File: src/rtl/game_display_scheduler.sv
// Shares the seven-segment display and game buttons between four games: a timed
// game-number banner after each switch, then a play grant, and an attract rotation after idling.
module game_display_scheduler #(
  parameter int BANNER_CYCLES  = 4,
  parameter int IDLE_CYCLES    = 16,
  parameter int ATTRACT_CYCLES = 8
) (
  input  logic        clk,
  input  logic        rst_n,
  input  logic        switch_pulse,
  input  logic [6:0]  btn_pulse,
  input  logic [15:0] game_value,
  output logic [1:0]  game_sel,
  output logic [3:0]  game_en,
  output logic [6:0]  btn_out,
  output logic [3:0]  display_value,
  output logic [1:0]  sched_state
);

  localparam int BW = (BANNER_CYCLES  > 1) ? $clog2(BANNER_CYCLES)  : 1;
  localparam int IW = (IDLE_CYCLES    > 1) ? $clog2(IDLE_CYCLES)    : 1;
  localparam int AW = (ATTRACT_CYCLES > 1) ? $clog2(ATTRACT_CYCLES) : 1;
  localparam logic [BW-1:0] BAN_LAST  = BW'(BANNER_CYCLES - 1);
  localparam logic [IW-1:0] IDLE_LAST = IW'(IDLE_CYCLES - 1);
  localparam logic [AW-1:0] ATT_LAST  = AW'(ATTRACT_CYCLES - 1);

  typedef enum logic [1:0] {
    BANNER  = 2'b00,
    PLAY    = 2'b01,
    ATTRACT = 2'b10
  } state_e;

  state_e          state_q, state_d;
  logic [1:0]      sel_q, sel_d;
  logic [BW-1:0]   ban_q, ban_d;
  logic [IW-1:0]   idle_q, idle_d;
  logic [1:0]      att_idx_q, att_idx_d;
  logic [AW-1:0]   att_tmr_q, att_tmr_d;
  logic            any_pulse;

  assign any_pulse = switch_pulse | (|btn_pulse);

  always_ff @(posedge clk) begin
    if (!rst_n) begin
      state_q   <= BANNER;
      sel_q     <= 2'd0;
      ban_q     <= '0;
      idle_q    <= '0;
      att_idx_q <= 2'd0;
      att_tmr_q <= '0;
    end else begin
      state_q   <= state_d;
      sel_q     <= sel_d;
      ban_q     <= ban_d;
      idle_q    <= idle_d;
      att_idx_q <= att_idx_d;
      att_tmr_q <= att_tmr_d;
    end
  end

  always_comb begin
    state_d   = state_q;
    sel_d     = sel_q;
    ban_d     = ban_q;
    idle_d    = idle_q;
    att_idx_d = att_idx_q;
    att_tmr_d = att_tmr_q;
    case (state_q)
      BANNER: begin
        if (switch_pulse) begin
          sel_d = sel_q + 2'd1;
          ban_d = '0;
        end else if (ban_q == BAN_LAST) begin
          state_d = PLAY;
          idle_d  = '0;
        end else begin
          ban_d = ban_q + 1'b1;
        end
      end
      PLAY: begin
        if (switch_pulse) begin
          sel_d   = sel_q + 2'd1;
          state_d = BANNER;
          ban_d   = '0;
        end else if (any_pulse) begin
          idle_d = '0;
        end else if (idle_q == IDLE_LAST) begin
          state_d   = ATTRACT;
          att_idx_d = sel_q;
          att_tmr_d = '0;
        end else begin
          idle_d = idle_q + 1'b1;
        end
      end
      ATTRACT: begin
        // The waking pulse is swallowed: no forward, no game increment.
        if (any_pulse) begin
          state_d = BANNER;
          ban_d   = '0;
        end else if (att_tmr_q == ATT_LAST) begin
          att_idx_d = att_idx_q + 2'd1;
          att_tmr_d = '0;
        end else begin
          att_tmr_d = att_tmr_q + 1'b1;
        end
      end
      default: begin
        state_d = BANNER;
        ban_d   = '0;
      end
    endcase
  end

  // Outputs are forced to their reset values while rst_n is low, even before the first edge.
  always_comb begin
    display_value = 4'd0;
    game_en       = 4'b0000;
    btn_out       = 7'b0;
    sched_state   = 2'b00;
    if (rst_n) begin
      sched_state = state_q;
      case (state_q)
        BANNER:  display_value = {2'b00, sel_q};
        PLAY: begin
          display_value = game_value[{sel_q, 2'b00} +: 4];
          game_en       = 4'b0001 << sel_q;
          btn_out       = switch_pulse ? 7'b0 : btn_pulse;
        end
        ATTRACT: display_value = game_value[{att_idx_q, 2'b00} +: 4];
        default: display_value = 4'd0;
      endcase
    end
  end

  assign game_sel = sel_q;

endmodule

File: config.mk
export PLATFORM = ihp-sg13g2
export DESIGN_NAME = game_display_scheduler
export DESIGN_NICKNAME = d
export VERILOG_FILES = /design/src/rtl/game_display_scheduler.sv
export SDC_FILE = /design/constraint.sdc
export NUM_CORES = 1
export LEC_CHECK = 0
export ABC_AREA = 1
export BUFFER_PORTS_ARGS = -buffer_cell sg13g2_buf_2
export CAP_MARGIN = 15
export CORE_MARGIN = 18
export CORE_UTILIZATION = 47
export DETAILED_ROUTE_END_ITERATION = 7
export PLACE_DENSITY = 0.78
export SLEW_MARGIN = 20
export SYNTH_ARGS = -nofsm -noshare
export SYNTH_HDL_FRONTEND = slang
export SYNTH_SLANG_ARGS = --single-unit
File: constraint.sdc
create_clock -name clk -period 0.94 [get_ports clk]
set_input_delay 0.188 -clock clk [delete_from_list [all_inputs] [get_ports clk]]
set_output_delay 0.188 -clock clk [all_outputs]
set_load 0.005 [all_outputs]
==> summary.md <==
The synthesized netlist contains 24 unique library cells. The number of nets in the final layout was 344. The critical register-to-register path endpoint was att_idx_q[1].

For the internal power, the log shows 1.23 mW. Cell count of the worst reg-to-reg path: 10. Setup violations remaining at the end of the flow were counted as 28.

The horizontal extent of the die came out at 103 um. Detailed routing placed a total of 2.15 mm of wire on Metal3. The first global-routing pass estimated 9.33 mm of wire. The run gives 2 as the number of H-tree branching levels. The fraction of final layout cells sized beyond drive strength 1 was 0.360. Routability-driven placement finished with a final weighted congestion of 0.519.

Dividing total power by cell area gives a power density of 466 nW/um^2. The share of total power consumed by net switching was 0.241; the required time at the endpoint of the critical path was 0.75 ns. The worst hold path begins at rst_n. The tool flagged a number of max-cap violations equal to 0.

The flow ran to the end, but the final reports show violations. The detail route stage leaves a number of antenna-violating nets equal to 0. The arrival time reported for the critical path endpoint was 0.99 ns; the number of port buffers was 44. In the final timing run, aggregate negative setup slack is -3.31 ns.

After synthesis, the mean cell area works out to 12.2 um^2. For the placed wire-length estimate after detailed placement, the log shows 4.55 mm. STA classifies the critical path endpoint as an output port.

The total iterations of the first detailed-routing run was 4; the worst-path maximum fanout was 4. The count of hold-fix buffers inserted at cts was 0; the tap cell instance count was 0. The register clock-pin slew on the reported worst setup and hold paths was 0.05 ns; the total routing resource utilization after global routing was 0.0769. At the pin with the least slew margin, the transition time is 0.158 ns. In this run the clock root is driven by a buf_2. The number of core rows is 17, and the setup skew after layout is 0.00525 ns. The floorplan step defined a core boundary enclosing 4320 um^2. Post-layout total power: 1.62 mW. The run gives 294 as the placed cell count. The run gives 195 as the total of fill cells in the finished design. The final reports fail on negative setup slack.

TritonCTS built the clock tree. The cell area after placement was 3100 um^2. The routed layout has 1636 vias.

The number of antenna diodes in the final layout is 0. In this run the count of I/O pins placed on the die edge is 45. For this block, the routed nets add up to 5.95 mm of wire. The tools report the sequential group share of total power as 0.566. The minimum setup slack among reg-to-reg paths is -0.15 ns, and the combined area of all synthesized cells is 2140 um^2.

The routed design uses 346 um of Metal4 wire. The overflow left after global routing is 0. For the initial antenna violation count, the log shows 0. After detailed routing, the number of vias per cell comes to 5.16.

From synthesis to final layout, the design area changed by 62.6%. The min-delay analysis places its worst path in the category input port to flip-flop. The number of max-fanout violations in the final report came out at 0. End point of the worst hold path: game_sel[1].

The relative slew slack is 0.937, and the post-layout worst setup margin is -0.233 ns. For the number of global-route vias before repair, the log shows 1621. Summed over all cells, the static leakage comes to 76.3 nW. For the count of routing violations after the opening detailed-route iteration, the log shows 200. Counting the buffers created by CTS gives 5. In the synthesized netlist the dominant register cell turns out to be dfrbpq_1.

The worst setup path is launched from a flip-flop. Clock tree synthesis found a total of 15 sinks. The die is 103 um tall. For the starting utilization of the core area, the log shows 0.495. The run gives 0.276 as the proportion of power drawn by combinational gates. For this run, design rule violations remaining after detail routing come to 0.

Setup repair after global routing could not meet its margin everywhere. After routing the design area is 3480 um^2. Timing would allow up to 0.852 GHz. Largest net degree at the start of global routing: 8. After synthesis the netlist holds a flip-flop and latch count of 15. The critical path is of the flip-flop to output port type. Wire length on Metal2: 3.46 mm. The worst register-to-register path begins at state_q[1].

Clock latency on the worst-skew pair, taken at its later pin, is 0.19 ns. The final cycle utilization of the critical path is 1.25, and the time the worst path needs with I/O delays and setup is 1.17 ns. The area of the die was 10700 um^2. The worst hold path cell count works out to 4.

Dividing the detail-routed wire length by the instance count gives 18.8 um. The peak supply drop came out at 0.00744 V. The power share of the clock group is 0.158, and the net switching power is 0.391 mW. Counting every instance in the synthesized netlist gives 176. The final max-slew violation count is 0, and the maximum buffer depth of the clock tree is 2. The number of hold violations in the final report was 0; the count of yosys warnings during synthesis was 1. The count of cells in the finished layout, fillers not included, comes to 317. The register area share after synthesis came out at 0.344.
-- routing by layer --
layer   track usage  share of wire  up-vias
Metal5            0              0        -
Metal4            0          0.058        0
Metal3        0.101           0.36       57
Metal2        0.223           0.58      707
Metal1            -              -      872
-- power by group through the flow --
stage	Sequential, mW	Clock, mW	Combinational, mW
after floorplan	0.928	0	0.177
after detailed placement	0.924	0	0.354
after global placement	0.924	0	0.349
final	0.918	0.257	0.448
after global routing	0.918	0.292	0.495
after CTS	0.914	0.266	0.407
-- timing repair --
action	4_1_cts	5_1_grt
gates resized for setup	32	19
endpoints found under the hold margin	0	0
setup endpoints to repair	23	30
setup buffers	10	10
pin swaps	16	13
-- how the worst max path moves through the flow --
stage / slack (ns) / from / endpoint
after CTS: -0.20 / game_sel[1] / display_value[0]
after floorplan: 0.0007 / state_q[1] / att_idx_q[1]
final: -0.23 / game_sel[1] / display_value[2]
after global placement: -0.08 / btn_pulse[5] / att_idx_q[1]
after detailed placement: -0.14 / btn_pulse[1] / idle_q[1]
after global routing: -0.29 / game_sel[1] / display_value[2]
-- placed cells by master, fill, tap and decap left out, drive strengths merged --
cell type	Yosys	layout
buf	1	127
nand2	30	30
nor2	25	25
inv	22	23
a21oi	20	20
tiehi	1	15
dfrbpq	15	15
a22oi	14	14
nand2b	9	9
nor2b	8	8
and3	6	6
o21ai	6	6
nand3	5	5
nor3	5	5
nand4	4	4
a21o	3	3
xor2	1	1
and2	1	1
-- cell usage after synthesis, types with 5 or more instances --
| library cell | number | share of area |
|---|---|---|
| nor2_1 | 18 | 0.061 |
| nand2_1 | 26 | 0.088 |
| nor3_1 | 5 | 0.021 |
| and3_1 | 6 | 0.036 |
| a21oi_1 | 19 | 0.081 |
| inv_1 | 20 | 0.051 |
| a22oi_1 | 14 | 0.071 |
| o21ai_1 | 6 | 0.025 |
| nor2_2 | 7 | 0.036 |
| dfrbpq_1 | 15 | 0.34 |
| nand3_1 | 5 | 0.021 |
| nand2b_1 | 9 | 0.038 |
| nor2b_1 | 7 | 0.030 |
-- cells by family (layout without fill, tap and decap cells) --
kind of cell | Yosys count | count (layout) | share of synthesized area
AOI/OAI and AO/OA | 43 | 43 | 0.202
xor gates and xnor gates | 1 | 1 | 0.00679
other | 1 | 15 | 0.00339
DFF | 15 | 15 | 0.344
buffers and inverters | 23 | 150 | 0.0628
and+or+nand+nor | 93 | 93 | 0.382
-- layout make-up --
class                      count  area [um^2]  area share
inverter                      22          136      0.0391
tie                           15          109      0.0313
clock buffer                   5         45.4      0.0130
clock inverter                 1         5.44     0.00156
sequential                    15          746       0.214
timing repair buffer         122         1070       0.307
multi-input combinational    137         1370       0.394
-- critical path: stages (launching register included) --
cell	delay (ns)
dfrbpq_2	0.22
buf_8	0.08
nand2_2	0.05
inv_2	0.05
buf_1	0.08
a22oi_1	0.08
a21oi_1	0.08
nand2b_1	0.08
buf_2	0.08
-- registers in the layout (all words and copies together), names as in the netlist --
register   flops
game_sel       2
att_idx_q      2
att_tmr_q      3
state_q        2
ban_q          2
idle_q         4
-- stage by stage --
stage / worst slack (ns) / hold slack [ns] / util
final: -0.233 / 0.284 / 0.805
after global routing: -0.295 / 0.290 / 0.805
after CTS: -0.198 / 0.258 / 0.775
after detailed placement: -0.141 / 0.279 / 0.718
after global placement: -0.0808 / 0.276 / 0.718
after floorplan: 0.000673 / 0.261 / -
No activity file was read; power rests on OpenSTA's default activity.
